## src/rtl/servo_pkg.sv

```systemverilog
// Shared constants and FSM encoding for the servo PWM generator/decoder pair.
package servo_pkg;

    localparam int unsigned US_PER_S   = 1_000_000;
    localparam int unsigned ANGLE_MAX  = 180;
    localparam int unsigned DEF_MIN_US = 1000;
    localparam int unsigned DEF_MAX_US = 2000;

    typedef enum logic [1:0] {
        IDLE = 2'd0,
        HIGH = 2'd1,
        LOW  = 2'd2
    } servo_state_e;

endpackage

```

## src/rtl/servo_pwm_decoder_if.sv

```systemverilog
// Control/result bundle of the servo PWM decoder; slave = decoder, master = consumer.
interface servo_pwm_decoder_if;

    logic        enable;
    logic        pwm_in;
    logic [15:0] pulse_us;
    logic [7:0]  angle;
    logic        valid;
    logic        range_err;
    logic        signal_lost;

    modport master (
        output enable, pwm_in,
        input  pulse_us, angle, valid, range_err, signal_lost
    );

    modport slave (
        input  enable, pwm_in,
        output pulse_us, angle, valid, range_err, signal_lost
    );

endinterface

```

## src/rtl/servo_pwm_sync.sv

```systemverilog
// 2-FF synchronizer, optional glitch filter (SERVO_DEC_FILTER_EN) and edge strobes.
module servo_pwm_sync #(
    parameter int unsigned FILT_CYC = 4
) (
    input  logic clk,
    input  logic rst_n,
    input  logic pin,
    output logic level,
    output logic rise,
    output logic fall
);

`ifdef SERVO_DEC_FILTER_EN
    localparam bit FILT_EN = 1'b1;
`else
    localparam bit FILT_EN = 1'b0;
`endif

    logic s1, s2, prev;

    // Flops reset high so a pulse already in progress at reset release is not measured.
    always_ff @(posedge clk or negedge rst_n) begin
        if (!rst_n) begin
            s1 <= 1'b1;
            s2 <= 1'b1;
        end else begin
            s1 <= pin;
            s2 <= s1;
        end
    end

    if (FILT_EN && FILT_CYC > 1) begin : g_filt
        localparam int FCW = $clog2(FILT_CYC);
        logic [FCW-1:0] fcnt;
        logic           flt;

        always_ff @(posedge clk or negedge rst_n) begin
            if (!rst_n) begin
                fcnt <= '0;
                flt  <= 1'b1;
            end else if (s2 == flt) begin
                fcnt <= '0;
            end else if (fcnt == FCW'(FILT_CYC - 1)) begin
                flt  <= s2;
                fcnt <= '0;
            end else begin
                fcnt <= fcnt + FCW'(1);
            end
        end

        assign level = flt;
    end else begin : g_direct
        assign level = s2;
    end

    always_ff @(posedge clk or negedge rst_n) begin
        if (!rst_n) prev <= 1'b1;
        else        prev <= level;
    end

    assign rise = level & ~prev;
    assign fall = ~level & prev;

endmodule

```

## src/rtl/servo_pwm_decoder.sv

```systemverilog
// Hobby-servo PWM decoder: measures high time in us, maps it to 0..180 degrees.
// Optional input glitch filter enabled with `define SERVO_DEC_FILTER_EN.
module servo_pwm_decoder
    import servo_pkg::*;
#(
    parameter int unsigned CLK_HZ     = 50_000_000,
    parameter int unsigned MIN_US     = DEF_MIN_US,
    parameter int unsigned MAX_US     = DEF_MAX_US,
    parameter int unsigned TIMEOUT_US = 25_000,
    parameter int unsigned FILT_CYC   = 4
) (
    input logic                clk,
    input logic                rst_n,
    servo_pwm_decoder_if.slave bus
);

    localparam int unsigned DIV    = CLK_HZ / US_PER_S;
    localparam int          PW     = $clog2(DIV);
    localparam int          DATA_W = 16;

    function automatic logic [DATA_W-1:0] sat_inc(input logic [DATA_W-1:0] v, input logic inc);
        if (inc && (v != '1)) return v + DATA_W'(1);
        return v;
    endfunction

    function automatic logic out_of_range(input logic [DATA_W-1:0] w);
        return (32'(w) < MIN_US) || (32'(w) > MAX_US);
    endfunction

    // Clamp to [MIN_US, MAX_US] then scale with truncation; 24-bit product cannot overflow.
    function automatic logic [7:0] angle_of(input logic [DATA_W-1:0] w);
        logic [DATA_W-1:0]   c;
        logic [DATA_W+7:0]   num;
        if (32'(w) < MIN_US)      c = DATA_W'(MIN_US);
        else if (32'(w) > MAX_US) c = DATA_W'(MAX_US);
        else                      c = w;
        num = (DATA_W+8)'(c - DATA_W'(MIN_US)) * (DATA_W+8)'(ANGLE_MAX);
        return 8'(num / (DATA_W+8)'(MAX_US - MIN_US));
    endfunction

    logic              rise, fall, level;
    servo_state_e      state, state_nxt;
    logic [PW-1:0]     presc;
    logic              us_tick;
    logic [DATA_W-1:0] width, per;
    logic              timeout, start, capture;

    logic [DATA_W-1:0] width_p0;
    logic              vld_p0;
    logic [7:0]        angle_p1;
    logic              range_err_p1, vld_p1, lost_p1;

    servo_pwm_sync #(.FILT_CYC(FILT_CYC)) u_sync (
        .clk   (clk),
        .rst_n (rst_n),
        .pin   (bus.pwm_in),
        .level (level),
        .rise  (rise),
        .fall  (fall)
    );

    assign us_tick = (presc == PW'(DIV - 1));
    assign timeout = (state != IDLE) && (32'(per) > TIMEOUT_US);

    always_ff @(posedge clk or negedge rst_n) begin
        if (!rst_n) state <= IDLE;
        else        state <= state_nxt;
    end

    always_comb begin
        state_nxt = state;
        if (!bus.enable || timeout) begin
            state_nxt = IDLE;
        end else begin
            case (state)
                IDLE:    if (rise) state_nxt = HIGH;
                HIGH:    if (fall) state_nxt = LOW;
                LOW:     if (rise) state_nxt = HIGH;
                default: state_nxt = IDLE;
            endcase
        end
    end

    always_comb begin
        start   = 1'b0;
        capture = 1'b0;
        if (bus.enable && !timeout) begin
            case (state)
                IDLE, LOW: start   = rise;
                HIGH:      capture = fall;
                default:   ;
            endcase
        end
    end

    always_ff @(posedge clk or negedge rst_n) begin
        if (!rst_n) begin
            presc <= '0;
            width <= '0;
            per   <= '0;
        end else if (!bus.enable) begin
            presc <= '0;
            width <= '0;
            per   <= '0;
        end else begin
            presc <= (rise || us_tick) ? '0 : presc + PW'(1);
            if (start) begin
                width <= '0;
                per   <= '0;
            end else begin
                if (state == HIGH) width <= sat_inc(width, us_tick);
                if (state != IDLE) per   <= sat_inc(per, us_tick);
            end
        end
    end

    // Stage p0: capture width on the fall-detect cycle (includes a coincident tick).
    always_ff @(posedge clk or negedge rst_n) begin
        if (!rst_n) begin
            width_p0 <= '0;
            vld_p0   <= 1'b0;
        end else begin
            vld_p0 <= capture;
            if (capture) width_p0 <= sat_inc(width, us_tick);
        end
    end

    // Stage p1: angle/range result and the one-cycle valid strobe.
    always_ff @(posedge clk or negedge rst_n) begin
        if (!rst_n) begin
            angle_p1     <= '0;
            range_err_p1 <= 1'b0;
            vld_p1       <= 1'b0;
            lost_p1      <= 1'b1;
        end else begin
            vld_p1 <= vld_p0 && bus.enable && !timeout;
            if (vld_p0 && bus.enable && !timeout) begin
                angle_p1     <= angle_of(width_p0);
                range_err_p1 <= out_of_range(width_p0);
            end
            if (!bus.enable || timeout) lost_p1 <= 1'b1;
            else if (vld_p0)            lost_p1 <= 1'b0;
        end
    end

    assign bus.pulse_us    = width_p0;
    assign bus.angle       = angle_p1;
    assign bus.valid       = vld_p1;
    assign bus.range_err   = range_err_p1;
    assign bus.signal_lost = lost_p1;

endmodule

```

## src/flat_wrapper.sv

```systemverilog
// flat-port wrapper written by rule: the top's interface ports become plain ports
module servo_pwm_decoder_flat import servo_pkg::*;
#(
    parameter int unsigned CLK_HZ     = 50_000_000,
    parameter int unsigned MIN_US     = DEF_MIN_US,
    parameter int unsigned MAX_US     = DEF_MAX_US,
    parameter int unsigned TIMEOUT_US = 25_000,
    parameter int unsigned FILT_CYC   = 4
)
  (clk, rst_n, bus_enable, bus_pwm_in, bus_pulse_us, bus_angle, bus_valid, bus_range_err, bus_signal_lost);
  servo_pwm_decoder_if bus_i ();
  input logic clk;
  input logic rst_n;
  input wire logic [$bits(bus_i.enable)-1:0] bus_enable;
  input wire logic [$bits(bus_i.pwm_in)-1:0] bus_pwm_in;
  output wire logic [$bits(bus_i.pulse_us)-1:0] bus_pulse_us;
  output wire logic [$bits(bus_i.angle)-1:0] bus_angle;
  output wire logic [$bits(bus_i.valid)-1:0] bus_valid;
  output wire logic [$bits(bus_i.range_err)-1:0] bus_range_err;
  output wire logic [$bits(bus_i.signal_lost)-1:0] bus_signal_lost;
  assign bus_i.enable = bus_enable;
  assign bus_i.pwm_in = bus_pwm_in;
  assign bus_pulse_us = bus_i.pulse_us;
  assign bus_angle = bus_i.angle;
  assign bus_valid = bus_i.valid;
  assign bus_range_err = bus_i.range_err;
  assign bus_signal_lost = bus_i.signal_lost;
  servo_pwm_decoder #(.CLK_HZ(CLK_HZ), .MIN_US(MIN_US), .MAX_US(MAX_US), .TIMEOUT_US(TIMEOUT_US), .FILT_CYC(FILT_CYC)) u_core (.clk(clk), .rst_n(rst_n), .bus(bus_i));
endmodule
```

## config.mk

```make
export PLATFORM = asap7
export DESIGN_NAME = servo_pwm_decoder_flat
export DESIGN_NICKNAME = d
export VERILOG_FILES = /design/src/rtl/servo_pkg.sv /design/src/rtl/servo_pwm_decoder_if.sv /design/src/rtl/servo_pwm_sync.sv /design/src/rtl/servo_pwm_decoder.sv /design/src/flat_wrapper.sv
export SDC_FILE = /design/constraint.sdc
export NUM_CORES = 1
export LEC_CHECK = 0
export ABC_AREA = 0
export BUFFER_PORTS_ARGS = -buffer_cell BUFx2_ASAP7_75t_R
export CORE_MARGIN = 1
export CORE_UTILIZATION = 35
export CORNER = BC
export DETAILED_ROUTE_END_ITERATION = 8
export PLACE_DENSITY = 0.49
export SLEW_MARGIN = 20
export SYNTH_ARGS = -nofsm -noshare
export SYNTH_HDL_FRONTEND = slang
export SYNTH_HIERARCHICAL = 1
export SYNTH_MINIMUM_KEEP_SIZE = 0
export SYNTH_SLANG_ARGS = --single-unit
```

## constraint.sdc

```tcl
# times in ps, capacitances in fF
create_clock -name clk -period 1460 [get_ports clk]
set_clock_uncertainty 15 [all_clocks]
set_input_delay 146 -clock clk [delete_from_list [all_inputs] [get_ports clk]]
set_output_delay 146 -clock clk [all_outputs]
set_load 5 [all_outputs]
```

# --- Word level (Yosys, flattened, before mapping) ---
# Cells that the tools add are included.
word_totals:
  ff_bits: 71
  latch_bits: 0
  ramBits: 0
  rom_bits: 0
  inputBits: 4
  elab_cells: 90
  n_memories: 0
classes:
  n_addsub: 4
  mul: 1
  n_div: 1
  order_cmp: 3
  n_eq_ne: 11
  shift: 0
  muxes: 35
  bitwise_logic: 4
  reduce_logical: 18
op_table:
  columns: ["op", "count"]
  rows:
  - ["16-bit 2-to-1 mux", 14]
  - ["16-bit by 1-bit adder with 16-bit output, second input constant", 2]
  - ["16-bit inequality test, second input constant", 2]
  - ["24-bit by 10-bit divider with 24-bit output, second input constant", 1]
  - ["24-bit by 6-bit multiplier with 22-bit output, second input constant", 1]
  - ["3-bit by 1-bit inequality test with 1-bit output, second input constant", 6]
  - ["16-bit by 10-bit subtractor with 17-bit output, second input constant", 1]
  - ["16-bit by 11-bit > comparator with 1-bit output, second input constant", 1]
  - ["16-bit by 15-bit > comparator with 1-bit output, second input constant", 1]
  - ["16-bit by 10-bit less-than comparator with 1-bit output, second input constant", 1]
  - ["1-bit 2-to-1 mux", 15]
  - ["6-bit 2-to-1 mux", 2]
  - ["6-bit by 1-bit adder with 6-bit output, second input constant", 1]
  - ["6-bit equality test, second input constant", 1]
  - ["1-bit logical AND", 6]
  - ["2-bit 2-to-1 mux", 3]
  - ["2-bit AND reduction", 3]
  - ["2-bit one-hot mux with 2 select lines", 1]
  - ["2-bit nonzero test", 2]
  - ["1-bit logical OR", 3]
  - ["1-bit bitwise AND", 2]
  - ["2-bit by 1-bit equality test with 1-bit output, second input constant", 1]
  - ["2-bit equality test, second input constant", 1]
  - ["1-bit zero test", 2]
  - ["other kinds (3)", 4]

# --- Longest topological paths before layout ---
# Gate-level depths: netlist of run 1.
depth:
  depth_word: 11
  mapped_depth: 42
  depth_no_buf: 35

# --- Modules after synthesis ---
# Netlist of run 1, hierarchy kept.
by_module_without_submodules:
  columns: ["mod", "n_inst", "cells_per_inst", "area_per_inst_um2", "seq_area_each_um2"]
  rows:
  - ["servo_pwm_decoder", 1, 958, 120.358, 25.777]
  - ["servo_pwm_sync", 1, 8, 1.545, 1.137]

# --- Worst setup path after synthesis of run 1 ---
# No wires, ideal clock.
synth_path:
  path_kind: "reg2reg"
  from: "register u_core.width_p0[5], in the netlist u_core/bus.pulse_us[5]"
  to: "register u_core.angle_p1[0], in the netlist u_core/bus.angle[0]"
  setup_time_ps: 14.7
  arrival_ps: 1074.8
  path_slack_ps: 355.5
  path_stages_with_launch: 43
  path_cell_list: "DFFASRHQNx1 > BUFx3 > AO21x1 > OA211x2 > AOI211x1 > BUFx2 > AND2x2 > INVx1 > FAx1 > FAx1 > FAx1 > INVx1 > FAx1 > NAND2x1 > OR5x1 > OAI22x1 > AO221x1 > BUFx2 > [7 not listed] > OA31x2 > NOR2x1 > AO21x2 > AOI211x1 > AO21x1 > BUFx6f > AOI211x1 > OA211x2 > BUFx3 > OR3x1 > OA211x2 > BUFx6f > OA21x2 > OA211x2 > OAI21x1 > OA211x2 > AO31x2 > AO211x2"
synth_via:
  elab_chain_len: 7
  word_cells_on_any_way: 8
synth_lines:
  columns: ["item", "line_no", "rtl"]
  rows:
  - ["from (decl)", "servo_pwm_decoder.sv:48", "logic [DATA_W-1:0] width_p0;"]
  - ["from (signal assigned)", "servo_pwm_decoder.sv:124", "if (capture) width_p0 <= sat_inc(width, us_tick);"]
  - ["16-bit by 11-bit > comparator with 1-bit output", "servo_pwm_decoder.sv:35", "else if (32'(w) > MAX_US) c = DATA_W'(MAX_US);"]
  - ["16-bit 2-to-1 mux", "servo_pwm_decoder.sv:35", null]
  - ["16-bit 2-to-1 mux (*)", "servo_pwm_decoder.sv:34", "if (32'(w) < MIN_US) c = DATA_W'(MIN_US);"]
  - ["16-bit 2-to-1 mux (*)", "servo_pwm_decoder.sv:137", "if (vld_p0 && bus.enable && !timeout) begin"]
  - ["16-bit by 10-bit subtractor with 17-bit output (*)", "servo_pwm_decoder.sv:37", "num = (DATA_W+8)'(c - DATA_W'(MIN_US)) * (DATA_W+8)'(ANGLE_MAX);"]
  - ["24-bit by 6-bit multiplier with 22-bit output (*)", "servo_pwm_decoder.sv:37", null]
  - ["24-bit by 10-bit divider with 24-bit output (*)", "servo_pwm_decoder.sv:38", "return 8'(num / (DATA_W+8)'(MAX_US - MIN_US));"]
  - ["to (signal assigned)", "servo_pwm_decoder.sv:138", "angle_p1 <= angle_of(width_p0);"]
  - ["to (decl)", "servo_pwm_decoder.sv:50", "logic [7:0] angle_p1;"]
# Mark *: on every way between the ends. The rest lies on a longest branch, timed or not. The select of a mux whose other input is x is not followed.
# A chain may end at the register's enable or synchronous reset.

# --- Final worst setup path of run 1 ---
layout_path:
  from: "register u_core.width_p0[6], in the netlist u_core/bus.pulse_us[6]"
  to: "register u_core.angle_p1[0], in the netlist u_core/bus.angle[0]"
# Same word-level chain as after synthesis.

==> qor.yml, run 1 <==
layout_common_cells: "NAND2x1, DFFASRHQNx1, TIEHIx1"
crit_family: "compound AO/OA/AOI/OAI gates"
cts-buffers-inserted: 9
setup_viol: 0
drv_slew: 0
wl_per_cell_um: 2.223
clockBufferDepth: 2
start_util_pct: 35.64
period_minus_slack_ps: 1173
grt_pass1_vias: 8247
fmax_mhz: 852.5
holdPathEnd: "u_core/u_sync/level"
place_hpwl_mm: 2.052
area_growth_pct: 6.351
finalSetupTns_ps: 0
crit_arrival_ps: 1193
firstDrtPassIters: 4
diodes: 0
synth_cell_types: 43
grt_max_degree: 46
top_layer_used: "M5"
worstHoldPathType: "flop to flop"
tightest_slew_ps: 212.7
hold_start: "u_core/u_sync/s1"
status: "finished, final reports clean"
drt_iter0_drc: 246
portBuffers: 30
async_flop_share_pct: 100.0
clkTransAtPathRegs_ps: 19
globalplace.congestion: 0.5566
post-cts-setup-buffers: 0
synth-seq-cells: 71
remaining_drc_errors: 0
ys.warnings.count: 34
synth_ff_type: "DFFASRHQNx1"
wl_m3_mm: 1.371
worst-path-buf-inv: 2
hold_viol_final: 0
vias: 9050
crit_required_ps: 1480
post-route-cell-area_um2: 129.6
rr_endpoint: "u_core/bus.angle[0]"
rows: 68
core-area_um2: 342.0
cp_max_fo: 14
wl_m4_um: 99
clk_latency_ps: 50
fp.dieH_um: 20.66
hold_ws_ps: 16.90
cts_tree: "done"
worstSetupEndpointType: "flop"
rrSetupSlack_ps: 287
reg2reg_from: "u_core/bus.pulse_us[6]"
track_usage_pct: 7.354
die_x_um: 20.66
rsz0062_at_grt: "false"
netlist_area_um2: 121.9
cts-root-buf: "BUFx4"
layout.nets: 1050
drive_above_1_share_pct: 33.37
critical_path.startpoint_type: "flop"
slew_headroom_pct: 33.53
critPathMaxStageDelay_ps: 79
cts_sinks: 71
final.period_utilization_pct: 80.34
ctsHoldBuffers: 0
die-area_um2: 426.9
drtAntennaViolNets: 0
htree_levels: 3
pin_count: 31
hold_depth: 1
dpl_cell_area_um2: 127.6
worstSetupPathType: "flop to flop"
cp_common_cell: "OA211x2"
grt_pass1_wl_mm: 4.146
cts_resized: 0
final_common_cell: "NAND2x1"
wl_mm: 2.614
syn_inst: 966
vias_per_cell: 7.696
slowest_stage: "FAx1"
reg2reg_depth: 35
drv_cap: 0
synth_area_per_cell_um2: 0.1262
grt_overflow_total: 0
yosysSeqAreaShare_pct: 22.08
drt-m2-wl_mm: 1.097
[cells by family after synthesis]
family	synth area share [%]
buffers and inverters	5.322
XOR/XNOR	9.867
adder cells (fa/ha/maj)	2.918
AND/OR/NAND/NOR	31.12
AO/OA/AOI/OAI	28.62
other	0.07176
flip-flops	22.08
[state kept, by name (all words and copies together), names as in the netlist]
register and cells:
u_core/u_sync/s1 1, u_core/u_sync/level 1, u_core/per 16, u_core/bus.angle 8, u_core/width 16, u_core/presc 6, u_core/bus.valid 1, u_core/bus.range_err 1
u_core/u_sync/prev 1, u_core/bus.signal_lost 1, u_core/vld_p0 1, u_core/state 2, u_core/bus.pulse_us 16
[area by class of cell]
type,instances,area [um^2]
fillers,1779,212.4
inverters,65,2.887
tie cells,71,3.106
clock inverters,5,0.6707
repair buffers,32,2.362
multi-input cells,785,88.41
well taps,136,3.966
flip-flops and latches,71,26.91
clock buffers,11,1.327
[worst max path at each step]
stage,startpoint,end,cells past startpoint,slack [ps]
2_1_floorplan,u_core/bus.pulse_us[5],u_core/bus.angle[0],42,356
4_1_cts,u_core/bus.pulse_us[6],u_core/bus.angle[0],35,292
3_5_place_dp,u_core/bus.pulse_us[6],u_core/bus.angle[0],35,297
5_1_grt,u_core/bus.pulse_us[6],u_core/bus.angle[0],35,242
6_report,u_core/bus.pulse_us[6],u_core/bus.angle[0],35,287
3_3_place_gp,u_core/bus.pulse_us[6],u_core/bus.angle[0],35,312
[metal layers]
metal,track usage (%),vias up
M3,15.72,286
M7,0,-
M1,-,3531
M6,0,0
M5,1.409,0
M2,17.07,5188
M4,1.253,45
[synth_stat cells, types with 6 or more instances]
| cell type | instances | area share [%] |
|---|---|---|
| AND2x2 | 56 | 4.0 |
| AND3x1 | 63 | 4.5 |
| AND4x1 | 16 | 1.3 |
| AND5x1 | 7 | 0.67 |
| AO211x2 | 11 | 2.1 |
| AO21x1 | 54 | 3.9 |
| AO221x1 | 9 | 1.1 |
| AO31x2 | 8 | 1.5 |
| AO32x1 | 8 | 0.77 |
| AOI211x1 | 15 | 2.2 |
| AOI21x1 | 27 | 2.6 |
| AOI22x1 | 6 | 0.72 |
| BUFx2 | 31 | 1.9 |
| BUFx3 | 7 | 0.50 |
| DFFASRHQNx1 | 71 | 22 |
| FAx1 | 11 | 1.8 |
| INVx1 | 64 | 2.3 |
| MAJx2 | 10 | 1.1 |
| NAND2x1 | 78 | 5.6 |
| NAND3x1 | 8 | 1.1 |
| NOR2x1 | 31 | 2.2 |
| OA211x2 | 25 | 2.4 |
| OA21x2 | 61 | 5.1 |
| OA31x2 | 6 | 1.1 |
| OAI21x1 | 35 | 3.3 |
| OAI22x1 | 7 | 0.84 |
| OR2x2 | 40 | 2.9 |
| OR3x1 | 68 | 4.9 |
| OR4x1 | 22 | 1.8 |
| OR5x1 | 13 | 1.2 |
| XNOR2x2 | 45 | 5.9 |
| XOR2x2 | 30 | 3.9 |
[per-stage QoR]
| step | setup slack (ps) | cells | utilization [%] |
|---|---|---|---|
| finish | 287.0 | 1176 | 37.90 |
| global route | 242.3 | 1176 | 37.90 |
| CTS | 292.4 | 1176 | 37.90 |
| detailed placement | 297.2 | 1160 | 37.32 |
| global placement | 311.9 | 1160 | 37.32 |
| floorplan | 355.5 | 1035 | - |
Power of run 1 is left out: the tool's default activity adds up to more than one toggle a clock period on the data nets, which glitch-free logic cannot reach.
==> inputs of run 2 (changes only) <==
==> constraint.sdc (replaced) <==
# times in ps, capacitances in fF
create_clock -name clk -period 1180 [get_ports clk]
set_clock_uncertainty 15 [all_clocks]
set_input_delay 118 -clock clk [delete_from_list [all_inputs] [get_ports clk]]
set_output_delay 118 -clock clk [all_outputs]
set_load 5 [all_outputs]
==> run 2 against run 1 <==
Compared with the run above: sequential cell count is the same; critical path depth is 1 lower; global-route usage fell by 0.050 points.
==> qor.yml, run 2 (synthesis gave the netlist of run 1 again) <==
worstSetupEndpointType: "flop"
fillCellCount: 1803  # +1.3%
rr_endpoint: "u_core/bus.angle[0]"
grt_pass1_wl_mm: 4.121  # -0.60%
crit_required_ps: 1199  # -282 ps
worstSetupPathType: "flop to flop"
cts_sinks: 71  # unchanged
slowest_stage: "FAx1"
hold_depth: 1  # unchanged
setup_viol: 0  # unchanged
layout_common_cells: "NAND2x1, DFFASRHQNx1, TIEHIx1"
drv_cap: 0  # unchanged
die_x_um: 20.66  # unchanged
rows: 68  # unchanged
cp_common_cell: "OA211x2"
htree_levels: 3  # unchanged
cts_tree: "done"
tightest_slew_ps: 213.2  # +0.5357 ps
grt_max_degree: 39  # -15%
crit_family: "compound AO/OA/AOI/OAI gates"
drive_above_1_share_pct: 34.06  # +0.70 points
die-area_um2: 426.9  # unchanged
reg2reg_from: "u_core/bus.pulse_us[5]"
cts_resized: 0  # unchanged
clkTransAtPathRegs_ps: 18  # about the same
layout.nets: 1061  # +1.0%
clockBufferDepth: 2  # unchanged
final_common_cell: "NAND2x1"
globalplace.congestion: 0.5586  # +0.36%
final.period_utilization_pct: 97.34  # +17 points
rsz0062_at_grt: "false"
fmax_mhz: 870.6  # +2.1%
period_minus_slack_ps: 1149  # -24.46 ps
vias_per_cell: 7.584  # -1.5%
clk_latency_ps: 50  # about the same
finalSetupTns_ps: 0  # unchanged
reg2reg_depth: 34  # -2.9%
rrSetupSlack_ps: 31  # -256 ps
worst-path-buf-inv: 1  # -1
track_usage_pct: 7.303  # -0.050 points
drtAntennaViolNets: 0  # unchanged
drv_slew: 0  # unchanged
holdPathEnd: "u_core/u_sync/level"
critical_path.startpoint_type: "flop"
worstHoldPathType: "flop to flop"
area_growth_pct: 6.746
wl_per_cell_um: 2.187  # -1.6%
remaining_drc_errors: 0  # unchanged
start_util_pct: 35.64  # unchanged
pin_count: 31  # unchanged
slew_headroom_pct: 33.36  # -0.17 points
grt_overflow_total: 0  # unchanged
grt_pass1_vias: 8093  # -1.9%
wl_mm: 2.596  # -0.69%
fp.dieH_um: 20.66  # unchanged
portBuffers: 30  # unchanged
drt_iter0_drc: 212  # -14%
cts-buffers-inserted: 9  # unchanged
status: "finished, final reports clean"
crit_arrival_ps: 1167  # -26 ps
core-area_um2: 342.0  # unchanged
cp_max_fo: 17  # +3
firstDrtPassIters: 3  # -1
post-route-util_pct: 38.04  # +0.14 points
critPathMaxStageDelay_ps: 102  # +23 ps
diodes: 0  # unchanged
hold_start: "u_core/u_sync/s1"
cts-root-buf: "BUFx4"
vias: 9002  # -0.53%
hold_viol_final: 0  # unchanged
place_hpwl_mm: 2.037  # -0.73%
critPathLaunch: "u_core/bus.pulse_us[5]"
## run 2: cell types whose count changed in the layout (fill, tap and decap cells not counted), sizes merged
cell     change
CKINVDC      -1
INV          +2
BUF         +10
## run 2: timing repair
action / CTS / global route
setup buffers: 0 / 8
setup endpoints to repair: 0 / 1
hold buffers: 0 / 0
## run 2: worst max path at each step
stage | to | cells past startpoint
global placement | u_core/bus.angle[0] | 35
detailed placement | u_core/bus.angle[0] | 35
finish | u_core/bus.angle[0] | 34
CTS | u_core/bus.angle[0] | 35
floorplan | u_core/bus.angle[0] | 42
global route | u_core/bus.angle[0] | 34
## run 2: cell type report
type / instances / area (um^2) / area share [%]
Timing Repair Buffer: 43 / 3.324 / 2.555
Tap cell: 136 / 3.966 / 3.048
Clock buffer: 10 / 0.9914 / 0.7619
Inverter: 65 / 2.887 / 2.218
Multi-Input combinational cell: 785 / 88.41 / 67.94
Clock inverter: 6 / 0.5249 / 0.4034
Tie cell: 71 / 3.106 / 2.387
Sequential cell: 71 / 26.91 / 20.68
## run 2: metal layers
| layer | vias to the layer above | routed length (um) | global-route usage, % |
|---|---|---|---|
| M5 | 0 | 40 | 1.390 |
| M1 | 3553 | - | - |
| M3 | 198 | 1347 | 15.43 |
| M2 | 5214 | 1124 | 17.13 |
| M7 | - | 0 | 0 |
| M4 | 37 | 84 | 1.280 |
| M6 | 0 | 0 | 0 |
## run 2: worst register-to-register path, delay by kind of cell, from the launching register on
kind	cells	stage delay, ps
adders and majority gates	1	102
DFF	1	67
and+or+nand+nor	9	220
xor gates and xnor gates	2	74
buffers and inverters	1	29
AOI/OAI and AO/OA	21	626
## run 2: stage by stage
stage               setup slack, ps  std cells  instance area (um^2)  hold slack [ps]
finish                        31.42       1187                 130.1            16.33
global route                  1.460       1187                 130.1            17.16
CTS                           29.52       1179                 129.4            16.44
detailed placement            36.42       1163                 127.9            16.41
global placement              47.65       1163                 127.9            16.24
floorplan                     75.51       1035                 124.9            15.83
Power of run 2 is left out for the same reason.
==> inputs of run 3 (changes only) <==
==> constraint.sdc (replaced) <==
# times in ps, capacitances in fF
create_clock -name clk -period 1180 [get_ports clk]
set_clock_uncertainty 15 [all_clocks]
set_input_delay 59 -clock clk [delete_from_list [all_inputs] [get_ports clk]]
set_output_delay 59 -clock clk [all_outputs]
set_load 5 [all_outputs]
==> run 3 against run 2 <==
Compared with the run above: first-iteration DRC count increased by 6.6%; critical path depth unchanged; hold slack got worse by 7.7 ps; routed wire length barely moved; largest cell class unchanged.
==> qor.yml, run 3 (synthesis gave the netlist of run 1 again) <==
status: "finished, final reports clean"
cts_sinks: 71  # unchanged
grt_pass1_wl_mm: 4.123  # about the same
fmax_mhz: 872.6  # +0.23%
wl_mm: 2.595  # about the same
fp.dieH_um: 20.66  # unchanged
drive_above_1_share_pct: 34.19  # +0.13 points
portBuffers: 30  # unchanged
htree_levels: 3  # unchanged
setup_viol: 0  # unchanged
slew_headroom_pct: 33.19  # -0.17 points
rows: 68  # unchanged
grt_use_m4_pct: 1.280  # unchanged
finalSetupTns_ps: 0  # unchanged
crit_required_ps: 1199  # about the same
place_hpwl_mm: 2.037  # unchanged
start_util_pct: 35.64  # unchanged
hold_viol_final: 0  # unchanged
dp_slack_ps: 36.42  # unchanged
tightest_slew_ps: 213.8  # +0.5483 ps
layout.nets: 1063  # +0.19%
slowest_stage: "FAx1"
area_growth_pct: 6.865
die_x_um: 20.66  # unchanged
track_usage_pct: 7.306  # about the same
drtAntennaViolNets: 0  # unchanged
core-area_um2: 342.0  # unchanged
grt_use_m3_pct: 15.45  # about the same
final_common_cell: "NAND2x1"
globalplace.congestion: 0.5586  # unchanged
clk_latency_ps: 50  # about the same
remaining_drc_errors: 0  # unchanged
drv_slew: 0  # unchanged
pin_count: 31  # unchanged
rsz0062_at_grt: "false"
cp_max_fo: 17  # unchanged
worstSetupEndpointType: "flop"
fillCellCount: 1801  # -0.11%
grt_pass1_vias: 8097  # +0.049%
vias: 8979  # -0.26%
worstSetupPathType: "flop to flop"
cts_tree: "done"
clkTransAtPathRegs_ps: 18  # about the same
m2_usage_pct: 17.13  # unchanged
busiest_layer: "M2"
stdcell_count: 1189  # +0.17%
crit_arrival_ps: 1165  # -3 ps
clockBufferDepth: 2  # unchanged
period_minus_slack_ps: 1146  # -2.630 ps
drt_iter0_drc: 226  # +6.6%
layout_common_cells: "NAND2x1, DFFASRHQNx1, TIEHIx1"
cts-buffers-inserted: 9  # unchanged
final.period_utilization_pct: 97.11  # -0.22 points
die-area_um2: 426.9  # unchanged
critical_path.startpoint_type: "flop"
grt_overflow_total: 0  # unchanged
firstDrtPassIters: 5  # +2
worstHoldPathType: "input port to flop"
wl_per_cell_um: 2.183  # -0.21%
drv_cap: 0  # unchanged
grt_max_degree: 39  # unchanged
worst_slack_ps: 34.05  # +2.631 ps
critPathMaxStageDelay_ps: 101  # about the same
cts-root-buf: "BUFx4"
place_inst: 1163  # unchanged
diodes: 0  # unchanged
cp_common_cell: "OA211x2"
vias_per_cell: 7.552  # -0.42%
==> run 3: cell types whose count changed in the layout (fill, tap and decap cells not counted) <==
cell | previous run | this run
BUFx2 | 31 | 33
==> run 3: repair_timing <==
action / in CTS / in global routing
setup buffers: 0 / 8
endpoints found under the hold margin: 1 / 1
resized for setup: 0 / 0
setup endpoints to repair: 0 / 1
hold buffers: 1 / 1
==> run 3: worst max-delay path, delay by kind of cell (launching register included) <==
family | cells | cell delay [ps]
compound gates | 21 | 614
xor+xnor | 2 | 73
fa+ha+maj | 1 | 101
buf+inv | 1 | 29
flops | 1 | 68
simple gates | 9 | 210
==> run 3: final timing paths <==
kind                       cells past startpoint  slack [ps]                    from                endpoint
max                                           34          34  u_core/bus.pulse_us[5]     u_core/bus.angle[0]
min in group asynchronous                      1          11                   rst_n           u_core/per[9]
max reg2reg                                   34          34  u_core/bus.pulse_us[5]     u_core/bus.angle[0]
min reg2reg                                    1          16        u_core/u_sync/s1     u_core/u_sync/level
max in group asynchronous                      2        1030                   rst_n  u_core/bus.signal_lost
min                                            2           9              bus_enable         u_core/presc[0]
==> run 3: stage by stage <==
stage	hold slack (ps)	utilization, %	cell area, um^2
6_report	8.619	38.09	130.3
5_1_grt	4.974	38.09	130.3
4_1_cts	1.375	37.86	129.5
3_5_place_dp	16.41	37.40	127.9
3_3_place_gp	16.24	37.40	127.9
2_1_floorplan	15.83	-	124.9
==> run 3: routing by layer <==
metal	up-vias	wire [um]
M5	0	40
M6	0	0
M2	5135	1110
M7	-	0
M4	36	98
M1	3557	-
M3	251	1344
==> run 3: layout make-up <==
class / instances / area (um^2) / area share [%]
Inverter: 65 / 2.887 / 2.216
Timing Repair Buffer: 45 / 3.470 / 2.664
Tie cell: 71 / 3.106 / 2.384
Sequential cell: 71 / 26.91 / 20.66
Clock inverter: 6 / 0.5249 / 0.4029
Tap cell: 136 / 3.966 / 3.044
Multi-Input combinational cell: 785 / 88.41 / 67.87
Clock buffer: 10 / 0.9914 / 0.7611
Power of run 3 is left out for the same reason.
